$ cat src/rtl/imm_narrow_pkg.sv
// imm_pkg: shared definitions for the 21-bit immediate datapath.
// Used by the immediate narrower, the sign extender and the immediate packer.
//   IMM_IN_W / IMM_OUT_W : default wide and narrow widths
//   IMM_MAX / IMM_MIN    : saturation limits of the narrow signed field
//   imm_entry_t          : {ovf, data} record carried through the narrower
package imm_pkg;

    localparam int IMM_IN_W  = 32;
    localparam int IMM_OUT_W = 21;

    localparam logic [IMM_OUT_W-1:0] IMM_MAX = {1'b0, {(IMM_OUT_W-1){1'b1}}};
    localparam logic [IMM_OUT_W-1:0] IMM_MIN = {1'b1, {(IMM_OUT_W-1){1'b0}}};

    typedef struct packed {
        logic                 ovf;
        logic [IMM_OUT_W-1:0] data;
    } imm_entry_t;

endpackage

$ cat src/rtl/imm_narrow_fifo2.sv
// imm_narrow_fifo2: generic 2-entry synchronous FIFO.
//   clk, rst_n : clock, asynchronous active-low reset (clears storage too)
//   push/wdata : write when push && !full
//   pop/rdata  : rdata is the head entry; advance when pop && !empty
//   full/empty : derived from registered occupancy only
module imm_narrow_fifo2 #(
    parameter int W = 22
) (
    input  logic         clk,
    input  logic         rst_n,
    input  logic         push,
    input  logic [W-1:0] wdata,
    input  logic         pop,
    output logic [W-1:0] rdata,
    output logic         full,
    output logic         empty
);

    logic [W-1:0] mem [2];
    logic         wr_ptr;
    logic         rd_ptr;
    logic [1:0]   count;
    logic         do_push;
    logic         do_pop;

    assign full    = (count == 2'd2);
    assign empty   = (count == 2'd0);
    assign do_push = push && !full;
    assign do_pop  = pop && !empty;
    assign rdata   = mem[rd_ptr];

    always_ff @(posedge clk or negedge rst_n) begin
        if (!rst_n) begin
            mem[0] <= '0;
            mem[1] <= '0;
            wr_ptr <= 1'b0;
            rd_ptr <= 1'b0;
            count  <= 2'd0;
        end else begin
            if (do_push) begin
                mem[wr_ptr] <= wdata;
                wr_ptr      <= ~wr_ptr;
            end
            if (do_pop) begin
                rd_ptr <= ~rd_ptr;
            end
            // Simultaneous push and pop leaves occupancy unchanged.
            case ({do_push, do_pop})
                2'b10:   count <= count + 2'd1;
                2'b01:   count <= count - 2'd1;
                default: count <= count;
            endcase
        end
    end

endmodule

$ cat src/rtl/imm_narrow.sv
// imm_narrow: narrows signed IN_W-bit values to the OUT_W-bit immediate field.
// Overflowing values saturate (SAT=1) or wrap to the low OUT_W bits (SAT=0);
// either way the beat is flagged. Results pass through a 2-entry buffer.
//   in_valid/in_ready/in_data     : upstream handshake, wide signed value
//   out_valid/out_ready/out_data  : downstream handshake, narrow result
//   out_ovf                       : overflow flag of the head result
//   ovf_sticky/ovf_count/ovf_clr  : overflow statistics and their clear
module imm_narrow
    import imm_pkg::*;
#(
    parameter int IN_W  = IMM_IN_W,
    parameter int OUT_W = IMM_OUT_W,
    parameter bit SAT   = 1'b1,
    parameter int CNT_W = 16
) (
    input  logic                    clk,
    input  logic                    rst_n,
    input  logic                    in_valid,
    output logic                    in_ready,
    input  logic signed [IN_W-1:0]  in_data,
    output logic                    out_valid,
    input  logic                    out_ready,
    output logic signed [OUT_W-1:0] out_data,
    output logic                    out_ovf,
    output logic                    ovf_sticky,
    output logic [CNT_W-1:0]        ovf_count,
    input  logic                    ovf_clr
);

    // Returns {ovf, data}. The value fits when every bit from the sign bit down
    // to the narrow sign position agrees.
    function automatic logic [OUT_W:0] narrow(input logic signed [IN_W-1:0] v);
        logic [IN_W-OUT_W:0] upper;
        logic                fits;
        logic [OUT_W-1:0]    d;
        upper = v[IN_W-1:OUT_W-1];
        fits  = (&upper) || !(|upper);
        d     = v[OUT_W-1:0];
        if (!fits && SAT) begin
            d = v[IN_W-1] ? {1'b1, {(OUT_W-1){1'b0}}}
                          : {1'b0, {(OUT_W-1){1'b1}}};
        end
        return {!fits, d};
    endfunction

    logic                    vld_p0;
    logic [OUT_W:0]          res_p0;
    logic                    ovf_p0;
    logic                    pop;
    logic                    full;
    logic                    empty;
    logic [OUT_W:0]          head_p1;

    // ---- stage p0: accept and narrow combinationally ----
    assign vld_p0 = in_valid && in_ready;
    assign res_p0 = narrow(in_data);
    assign ovf_p0 = res_p0[OUT_W];

    assign in_ready = !full;
    assign pop      = out_valid && out_ready;

    imm_narrow_fifo2 #(
        .W (OUT_W + 1)
    ) u_fifo (
        .clk   (clk),
        .rst_n (rst_n),
        .push  (vld_p0),
        .wdata (res_p0),
        .pop   (pop),
        .rdata (head_p1),
        .full  (full),
        .empty (empty)
    );

    // ---- stage p1: buffered head entry ----
    assign out_valid = !empty;
    assign out_ovf   = head_p1[OUT_W];
    assign out_data  = head_p1[OUT_W-1:0];

    // Statistics follow acceptance, not popping. A new overflow on the same
    // edge as a clear wins: the count restarts at one.
    always_ff @(posedge clk or negedge rst_n) begin
        if (!rst_n) begin
            ovf_sticky <= 1'b0;
            ovf_count  <= '0;
        end else if (vld_p0 && ovf_p0) begin
            ovf_sticky <= 1'b1;
            if (ovf_clr) begin
                ovf_count <= {{(CNT_W-1){1'b0}}, 1'b1};
            end else if (ovf_count != {CNT_W{1'b1}}) begin
                ovf_count <= ovf_count + 1'b1;
            end
        end else if (ovf_clr) begin
            ovf_sticky <= 1'b0;
            ovf_count  <= '0;
        end
    end

endmodule
$ cat config.mk
export PLATFORM = ihp-sg13g2
export DESIGN_NAME = imm_narrow
export DESIGN_NICKNAME = d
export VERILOG_FILES = /design/src/rtl/imm_narrow_pkg.sv /design/src/rtl/imm_narrow_fifo2.sv /design/src/rtl/imm_narrow.sv
export SDC_FILE = /design/constraint.sdc
export NUM_CORES = 1
export LEC_CHECK = 0
export ABC_AREA = 0
export BUFFER_PORTS_ARGS = -buffer_cell sg13g2_buf_4
export CAP_MARGIN = 5
export CORE_ASPECT_RATIO = 0.75
export CORE_UTILIZATION = 51
export DETAILED_ROUTE_END_ITERATION = 6
export HOLD_SLACK_MARGIN = 0.02
export PLACE_DENSITY = 0.86
export SLEW_MARGIN = 20
export SYNTH_ARGS = -nofsm -noshare
export SYNTH_HDL_FRONTEND = slang
export SYNTH_HIERARCHICAL = 1
export SYNTH_SLANG_ARGS = --single-unit
export TNS_END_PERCENT = 5
$ cat constraint.sdc
create_clock -name clk -period 1.5 [get_ports clk]
set_clock_uncertainty 0.05 [all_clocks]
set_input_delay 0.15 -clock clk [delete_from_list [all_inputs] [get_ports clk]]
set_output_delay 0.15 -clock clk [all_outputs]
set_load 0.01 [all_outputs]
==> out/metrics.yaml, run 1 <==
routed_wl_mm: 12.0
fin_crit_ns: 1.38
violations: "max-fanout violations"
wl_metal2_mm: 6.68
synth_cells: 283
vias_per_cell: 6.14
tns_ns: 0
hold_viol_final: 0
drv_cap: 0
root_buffer: "buf_4"
h-tree-depth: 4
clk_path_buf_depth: 2
area_delta_synth_final_pct: 29.5
fmax_mhz: 723
start_util: 0.531
ys_seq_elements: 65
num_antenna_cells: 0
cp-start-kind: "flip-flop"
rows: 24
grt_pass1_wl_mm: 18.8
synth_nets: 320
dieArea_um2: 20700
clk_latency_ns: 0.33
seqCellArea_um2: 3180
ys_types: 29
chipHeight_um: 129
drtIter0Drc: 146
final_layout_size_suffix_gt1_frac: 0.271
die-width_um: 160
taps: 0
hold_slack_ns: 0.0823
clk_pin_slew_worst_paths_ns: 0.03
crit_slowest_cell: "buf_1"
p_total_mw: 6.88
multi_input_area_um2: 2590
final_util: 0.688
syn_avg_cell_area_um2: 21.3
wl_per_cell_um: 28.6
vias: 2587
slew_violations: 0
grt.overflow.total: 0
setup_violations: 0
fin_area_um2: 7790
grt_pass1_vias: 2728
dp_hpwl_mm: 9.58
cp_data_required_time_ns: 1.66
status: "finished with violations"
grt_max_degree: 17
fin_crit_sh: 0.922
path_buf_inv: 2
leakagePower_nw: 290
placed_cell_area_um2: 7250
crit_family: "simple AND/OR/NAND/NOR gates"
num_io_pins: 78
syn_area_um2: 6020
worstSetupPathType: "reg2reg"
rsz0062_at_grt: "yes"
end_kind: "flip-flop"
port_buffers: 77
path_common_cell: "nor2b_2"
crit_fanout: 8
metal3WireLength_mm: 5.11
ant_nets: 0
tightest_slew_ns: 0.366
antenna_found_initial: 0
firstDrtPassIters: 4
slew_headroom: 0.854
synth_seq_area_share: 0.529
worst-endpoint-arrival_ns: 1.54
place_congestion: 0.553
hp-class: "in2reg"
vdd_drop_max_mv: 8.57
drc: 0
tritoncts: "built"
power.density_nw_per_um2: 883
track_usage: 0.0814
num-fill-cells: 478
wl_metal4_um: 258
cp_cell_sequence: "nor2b_2 -> nor2b_2 -> inv_1 -> nor3_2 -> buf_1 -> mux2_1"
cts_sinks: 65
nets: 445
yosysWarnings: 4
core_um2: 11300
drv_fanout: 1
crit_path_max_incr_delay_ns: 0.27
cts_buffers: 17
[final timing paths]
kind                                  from              to  slack (ns)  depth (start not counted)
max                        u_fifo/count[1]  u_fifo/mem[40]        0.12                          6
min                            in_data[11]  u_fifo/mem[33]        0.08                          3
max reg2reg                u_fifo/count[1]  u_fifo/mem[40]        0.12                          6
min reg2reg                     ovf_sticky      ovf_sticky        0.24                          2
max in group asynchronous            rst_n  u_fifo/mem[41]        0.54                          4
min in group asynchronous            rst_n   u_fifo/mem[4]        0.34                          2
[layout make-up]
| type | instances | area share |
|---|---|---|
| repair buffers | 121 | 0.192 |
| clock inverters | 15 | 0.0105 |
| clock buffers | 17 | 0.0503 |
| flip-flops and latches | 65 | 0.409 |
| inverters | 10 | 0.00698 |
| multi-input cells | 193 | 0.332 |
[through the flow]
step / worst slack [ns] / std cells
4_1_cts: 0.0456 / 420
6_report: 0.116 / 421
2_1_floorplan: 0.270 / 283
5_1_grt: -0.00219 / 421
3_5_place_dp: 0.0290 / 385
3_3_place_gp: 0.103 / 385
[state kept, by name, summed over array words and instances, names as in the netlist]
name and flops:
u_fifo/rd_ptr 1, u_fifo/count 2, u_fifo/mem 44, ovf_count 16
ovf_sticky 1, u_fifo/wr_ptr 1
[routing by layer]
layer / part of all wire / GRT usage / up-vias
Metal5: 0 / 0 / -
Metal4: 0.021 / 0 / 0
Metal3: 0.42 / 0.122 / 73
Metal2: 0.55 / 0.218 / 1173
Metal1: - / - / 1341
[worst reg2reg max path, delay by kind of cell (launching register included)]
family        cells  stage delay (ns)
simple gates      3             0.40
buf+inv           2             0.38
mux               1             0.22
flops             1             0.22
[what timing repair did]
item                                   in CTS  in global routing
endpoints found under the hold margin       7                  0
setup buffers                               0                  1
setup endpoints to repair                   0                  8
hold buffers                                3                  0
resized for setup                           0                  1
[layout by cell type, fill, tap and decap left out]
master	n
nand2b_1	4
buf_2	3
buf_8	17
dlygate4sd3_1	3
nand2_1	2
buf_1	36
nor4_1	10
inv_1	25
nand3b_1	1
nor3_2	6
and4_2	1
nor2b_1	9
and2_1	4
nor2_1	13
o21ai_1	5
nand3_1	7
mux2_2	3
buf_4	79
nor3_1	10
mux2_1	70
dfrbpq_1	65
and3_1	2
a21o_1	20
xnor2_1	1
and4_1	1
nor2b_2	3
or2_1	1
nand4_1	6
a21oi_1	12
nand2b_2	2
[power by group]
group          internal (mW)  switching, mW  total (mW)
registers               3.22          0.263        3.48
clock network          0.832          0.508        1.34
logic                   1.31          0.751        2.06
[synth_stat cells]
| cell type | number | share of area |
|---|---|---|
| a21oi_1 | 12 | 0.018 |
| nand3b_1 | 1 | 0.0021 |
| o21ai_1 | 5 | 0.0075 |
| dfrbpq_1 | 65 | 0.53 |
| nand3_1 | 7 | 0.011 |
| and2_1 | 4 | 0.0060 |
| nand2_1 | 2 | 0.0024 |
| or2_1 | 1 | 0.0015 |
| buf_1 | 5 | 0.0060 |
| dlygate4sd2_1 | 1 | 0.0024 |
| nand2b_1 | 4 | 0.0060 |
| nor3_2 | 6 | 0.016 |
| nor4_1 | 10 | 0.018 |
| and4_1 | 1 | 0.0024 |
| mux2_1 | 70 | 0.21 |
| inv_1 | 10 | 0.0090 |
| and3_1 | 2 | 0.0042 |
| nor2b_1 | 9 | 0.014 |
| nor3_1 | 10 | 0.015 |
| nor2b_2 | 3 | 0.0063 |
| nand2b_2 | 2 | 0.0048 |
| a21o_1 | 20 | 0.042 |
| nor2_1 | 13 | 0.016 |
| buf_2 | 5 | 0.0075 |
| buf_8 | 4 | 0.016 |
| xnor2_1 | 1 | 0.0024 |
| nand4_1 | 6 | 0.011 |
| mux2_2 | 3 | 0.010 |
| and4_2 | 1 | 0.0027 |
[logic make-up after synthesis]
group	synth area share
AO/OA/AOI/OAI	0.0679
XOR/XNOR	0.00241
buffers and inverters	0.0407
flip-flops	0.529
multiplexers	0.221
AND/OR/NAND/NOR	0.139
No activity file was read; power rests on OpenSTA's default activity.
==> run 2, diff against run 1 <==
--- a/config.mk
+++ b/config.mk
@@ -9,10 +9,10 @@
 export BUFFER_PORTS_ARGS = -buffer_cell sg13g2_buf_4
 export CAP_MARGIN = 5
 export CORE_ASPECT_RATIO = 0.75
-export CORE_UTILIZATION = 51
+export CORE_UTILIZATION = 55
 export DETAILED_ROUTE_END_ITERATION = 6
 export HOLD_SLACK_MARGIN = 0.02
-export PLACE_DENSITY = 0.86
+export PLACE_DENSITY = 0.91
 export SLEW_MARGIN = 20
 export SYNTH_ARGS = -nofsm -noshare
 export SYNTH_HDL_FRONTEND = slang
==> run 2 against run 1 <==
Effect of this change: the run still ends with max-fanout violations unresolved; count of clock-buffer cells in the layout did not move; utilization rose by 5.7 points; sequential power barely moved; first-iteration DRC count shrank 14%; critical path depth shrank 1; maximum frequency decreased by 3.4%; register-to-register slack lost 0.05 ns; hold slack worse by 0.0038 ns; sequential share of layout area down 0.066 points; wire length is 1.7% lower; via count down 0.23%; largest cell class unchanged.
==> out/metrics.yaml, run 2 (synthesis results as in run 1) <==
crit_start: "u_fifo/count[1]"
seqCellArea_um2: 3180  # unchanged
h-tree-depth: 4  # unchanged
place_ws_ns: 0.0634  # +0.0344 ns
swShare: 0.221  # about the same
power.density_nw_per_um2: 884  # about the same
num_io_pins: 78  # unchanged
ant_nets: 0  # unchanged
cts_buffers: 17  # unchanged
core_um2: 10500  # -7.5%
clk_path_buf_depth: 2  # unchanged
drv_fanout: 1  # unchanged
place_congestion: 0.555  # +0.47%
hp-class: "in2reg"
firstDrtPassIters: 4  # unchanged
slew_headroom: 0.869  # +0.0145
rr_startpoint: "u_fifo/count[1]"
fmax_mhz: 698  # -3.4%
grt_max_degree: 17  # unchanged
cp_data_required_time_ns: 1.66  # about the same
stdcell_count: 421  # unchanged
taps: 0  # unchanged
wl_per_cell_um: 28.1  # -1.7%
setup_ws_ns: 0.0676  # -0.0488 ns
setup_violations: 0  # unchanged
top_regs: "u_fifo/mem (44), ovf_count (16), u_fifo/count (2)"
grt_pass1_wl_mm: 18.8  # +0.23%
final_util: 0.745  # +0.0569
routed_wl_mm: 11.8  # -1.7%
hold_start: "in_data[9]"
internal-power_mw: 5.38  # +0.27%
num_antenna_cells: 0  # unchanged
hold_viol_final: 0  # unchanged
fin_area_um2: 7810  # +0.16%
vdd_drop_max_mv: 16.3  # +90%
root_buffer: "buf_4"
area_delta_synth_final_pct: 29.7
rsz0062_at_grt: "yes"
drtIter0Drc: 126  # -14%
fin_crit_sh: 0.955  # +0.0326
combPwrFrac: 0.303  # +0.003
tns_ns: 0  # unchanged
nets: 445  # unchanged
grt_pass1_vias: 2751  # +0.84%
grt.overflow.total: 0  # unchanged
clkPwrFrac: 0.194  # about the same
pwr-share-seq: 0.503  # -0.002
regMostFlops: "u_fifo/mem"
final_cell_mix: "79 x buf_4, 70 x mux2_1, 65 x dfrbpq_1"
violations: "max-fanout violations"
tightest_slew_ns: 0.330  # -0.0363 ns
worstSetupPathType: "reg2reg"
rows: 23  # -4.2%
track_usage: 0.0863  # +0.00488
clk_latency_ns: 0.33  # about the same
vias_per_cell: 6.13  # -0.23%
die-width_um: 156  # -2.9%
power_switching_mw: 1.53  # +0.24%
crit_fanout: 7  # -1
antenna_found_initial: 0  # unchanged
drv_cap: 0  # unchanged
placed_cell_area_um2: 7260  # +0.15%
dp_cells: 385  # unchanged
dp_hpwl_mm: 9.21  # -3.9%
vias: 2581  # -0.23%
status: "finished with violations"
fin_crit_ns: 1.43  # +0.0488 ns
multi_input_area_um2: 2590  # +0.14%
slew_violations: 0  # unchanged
start_util: 0.574  # +0.0430
final_common_cell: "buf_4"
port_buffers: 77  # unchanged
drc: 0  # unchanged
cp-start-kind: "flip-flop"
chipHeight_um: 126  # -2.7%
final_layout_size_suffix_gt1_frac: 0.285  # +0.0143
end_kind: "flip-flop"
largest_reg_flops: 44  # unchanged
dieArea_um2: 19600  # -5.5%
clk_pin_slew_worst_paths_ns: 0.03  # about the same
num-fill-cells: 414  # -13%
cts_sinks: 65  # unchanged
leakagePower_nw: 237  # -18%
worst-endpoint-arrival_ns: 1.59  # +0.05 ns
tritoncts: "built"
-- run 2: cell types whose count changed in the layout (fill, tap and decap cells not counted) --
cell	delta
buf_1	-5
nor2_2	+1
buf_2	+5
nor2_1	-1
-- run 2: worst max-delay path, stage by stage (launching register included) --
cell	delay, ns
dfrbpq_1	0.22
nor2b_2	0.11
nor2b_2	0.11
nand3b_1	0.32
nor4_1	0.28
mux2_1	0.21
-- run 2: timing repair --
item,4_1_cts,5_1_grt
hold buffers,3,0
setup buffers,0,1
endpoints found under the setup margin,0,35
endpoints found under the hold margin,7,0
gates resized for setup,0,5
-- run 2: per-stage QoR --
step / hold WS, ns / power (mW)
floorplan: 0.197 / 4.68
global placement: 0.233 / 5.52
detailed placement: 0.238 / 5.59
CTS: 0.0615 / 6.95
global route: 0.0536 / 7.23
finish: 0.0784 / 6.90
-- run 2: power by group through the flow --
stage | logic (mW) | clock network (mW) | registers (mW)
2_1_floorplan | 1.28 | 0 | 3.40
3_3_place_gp | 2.05 | 0 | 3.46
3_5_place_dp | 2.09 | 0 | 3.50
4_1_cts | 2.12 | 1.36 | 3.47
5_1_grt | 2.25 | 1.45 | 3.53
6_report | 2.09 | 1.34 | 3.47
-- run 2: path summary, 6_finish.rpt --
| kind | to | slack [ns] | cells after the start |
|---|---|---|---|
| max | ovf_count[13] | 0.07 | 5 |
| min | u_fifo/mem[31] | 0.08 | 3 |
| max in group asynchronous | u_fifo/mem[42] | 0.60 | 4 |
| min reg2reg | ovf_sticky | 0.24 | 2 |
| max reg2reg | ovf_count[13] | 0.07 | 5 |
| min in group asynchronous | ovf_count[1] | 0.35 | 2 |
-- run 2: layout make-up --
type / count / area share
flip-flops and latches: 65 / 0.408
inverters: 10 / 0.00697
clock inverters: 15 / 0.0105
repair buffers: 121 / 0.192
multi-input cells: 193 / 0.332
clock buffers: 17 / 0.0502
-- run 2: per-layer routing --
metal / part of all wire / GRT usage / vias to the layer above / routed length (µm)
Metal5: 0.0012 / 0 / - / 14
Metal4: 0.015 / 0 / 2 / 182
Metal3: 0.44 / 0.137 / 54 / 5170
Metal2: 0.55 / 0.217 / 1188 / 6480
Metal1: - / - / 1337 / -
==> run 3, diff against run 2 <==
--- a/config.mk
+++ b/config.mk
@@ -10,6 +10,7 @@
 export CAP_MARGIN = 5
 export CORE_ASPECT_RATIO = 0.75
 export CORE_UTILIZATION = 55
+export CTS_BUF_LIST = sg13g2_buf_16
 export DETAILED_ROUTE_END_ITERATION = 6
 export HOLD_SLACK_MARGIN = 0.02
 export PLACE_DENSITY = 0.91
==> run 3 against run 2 <==
Effect of this change: largest cell class unchanged; worst setup slack improved by 0.028 ns; register-to-register slack better by 0.03 ns; critical endpoint is now ovf_count[15]; the flow still finishes with violations (max-fanout violations); non-clock buffer count decreased by 3; final cell count fell by 0.71%; sequential cell count unchanged; maximum frequency is 2.0% higher.
==> out/metrics.yaml, run 3 (synthesis results as in run 1) <==
rows: 23  # unchanged
violations: "max-fanout violations"
drc: 0  # unchanged
place_congestion: 0.555  # unchanged
cts_sinks: 65  # unchanged
final_layout_size_suffix_gt1_frac: 0.278  # -0.00752
fmax_mhz: 712  # +2.0%
worstSetupPathType: "reg2reg"
power.density_nw_per_um2: 969  # +9.6%
fin_crit_sh: 0.937  # -0.0184
r2r_cells: 8  # +3
dp_hpwl_mm: 9.21  # unchanged
drv_cap: 0  # unchanged
top_regs: "u_fifo/mem (44), ovf_count (16), u_fifo/count (2)"
hold_viol_final: 0  # unchanged
nets: 442  # -0.67%
port_buffers: 77  # unchanged
largest_reg_flops: 44  # unchanged
num_io_pins: 78  # unchanged
crit_fanout: 7  # unchanged
tightest_slew_ns: 0.405  # +0.0750 ns
tritoncts: "built"
drtIter0Drc: 162  # +29%
rsz0062_at_grt: "no"
grt.overflow.total: 0  # unchanged
slew_headroom: 0.839  # -0.0299
final_cell_mix: "79 x buf_4, 70 x mux2_1, 65 x dfrbpq_1"
clk_path_buf_depth: 2  # unchanged
cts_buffers: 17  # unchanged
start_util: 0.574  # unchanged
wl_per_cell_um: 29.5  # +5.0%
status: "finished with violations"
grt_pass1_vias: 2775  # +0.87%
worst-endpoint-arrival_ns: 1.43  # -0.16 ns
placed_cell_area_um2: 7260  # unchanged
regMostFlops: "u_fifo/mem"
core_um2: 10500  # unchanged
ant_nets: 0  # unchanged
area_delta_synth_final_pct: 35.2
clk_pin_slew_worst_paths_ns: 0.02  # about the same
slew_violations: 0  # unchanged
end_kind: "flip-flop"
cp_data_required_time_ns: 1.53  # -0.13 ns
drv_fanout: 1  # unchanged
rrSetupSlack_ns: 0.1  # +0.03 ns
hp-class: "in2async"
track_usage: 0.0888  # +0.00256
dieArea_um2: 19600  # unchanged
grt_max_degree: 17  # unchanged
firstDrtPassIters: 4  # unchanged
rr_startpoint: "u_fifo/count[1]"
antenna_found_initial: 0  # unchanged
routed_wl_mm: 12.3  # +4.3%
grt_pass1_wl_mm: 19.5  # +3.7%
vias_per_cell: 6.29  # +2.7%
crit_start: "u_fifo/count[1]"
leakagePower_nw: 229  # -3.3%
setup_violations: 0  # unchanged
chipHeight_um: 126  # unchanged
root_buffer: "buf_16"
clk_latency_ns: 0.21  # -0.12 ns
cp-start-kind: "flip-flop"
fin_area_um2: 8130  # +4.2%
holdBufCountCts: 0  # -3
num_antenna_cells: 0  # unchanged
die-width_um: 156  # unchanged
timing.rr.end: "ovf_count[15]"
h-tree-depth: 4  # unchanged
vdd_drop_max_mv: 8.15  # -50%
fin_crit_ns: 1.40  # -0.0276 ns
taps: 0  # unchanged
final_common_cell: "buf_4"
vias: 2631  # +1.9%
tns_ns: 0  # unchanged
==> run 3: changes by cell type in the layout (fill, tap and decap cells not counted), sizes merged <==
cell	before	now
dlygate4sd3	3	0
==> run 3: per-stage QoR <==
step | hold WS (ns) | instances | worst slack [ns] | util | power [mW]
floorplan | 0.197 | 283 | 0.270 | - | 4.68
global placement | 0.233 | 385 | 0.121 | 0.694 | 5.52
detailed placement | 0.238 | 385 | 0.0634 | 0.694 | 5.59
CTS | 0.0898 | 417 | 0.120 | 0.775 | 7.93
global route | 0.0959 | 418 | 0.00238 | 0.776 | 8.21
finish | 0.106 | 418 | 0.0952 | 0.776 | 7.88
==> run 3: how the worst max path moves through the flow <==
stage | endpoint | depth (start not counted)
final | ovf_count[15] | 8
after global routing | u_fifo/mem[26] | 6
after CTS | ovf_count[11] | 5
after detailed placement | ovf_count[14] | 5
after global placement | u_fifo/mem[34] | 8
after floorplan | u_fifo/mem[25] | 6
==> run 3: layer usage <==
layer	wire [µm]	global-route usage	up-vias
Metal3	5220	0.137	75
Metal2	6730	0.227	1217
Metal4	351	0.000932	6
Metal5	53	0	-
Metal1	-	-	1333
==> run 3: worst max-delay path, cell delays in order, from the launching register on <==
cell and delay, ns:
dfrbpq_1 0.22, nor2b_2 0.12, nor2b_2 0.13, buf_1 0.13, inv_1 0.06, nor3_2 0.17, buf_1 0.15, nand4_1 0.16
a21oi_1 0.10
==> run 3: layout make-up <==
cell class	count	area, µm²
Timing Repair Buffer	118	1450
Inverter	10	54.4
Clock buffer	17	771
Fill cell	375	2340
Sequential cell	65	3180
Multi-Input combinational cell	193	2590
Clock inverter	15	81.6
==> run 3: what timing repair did <==
action	in CTS	in global routing
resized for setup	0	0
endpoints found under the hold margin	0	0
endpoints found under the setup margin	0	1
setup buffers	0	1
==> run 3: power breakdown <==
group	total [mW]	switching, mW	internal [mW]
logic	2.10	0.776	1.33
registers	3.48	0.255	3.22
clock network	2.30	0.639	1.66
total	7.88	1.67	6.21
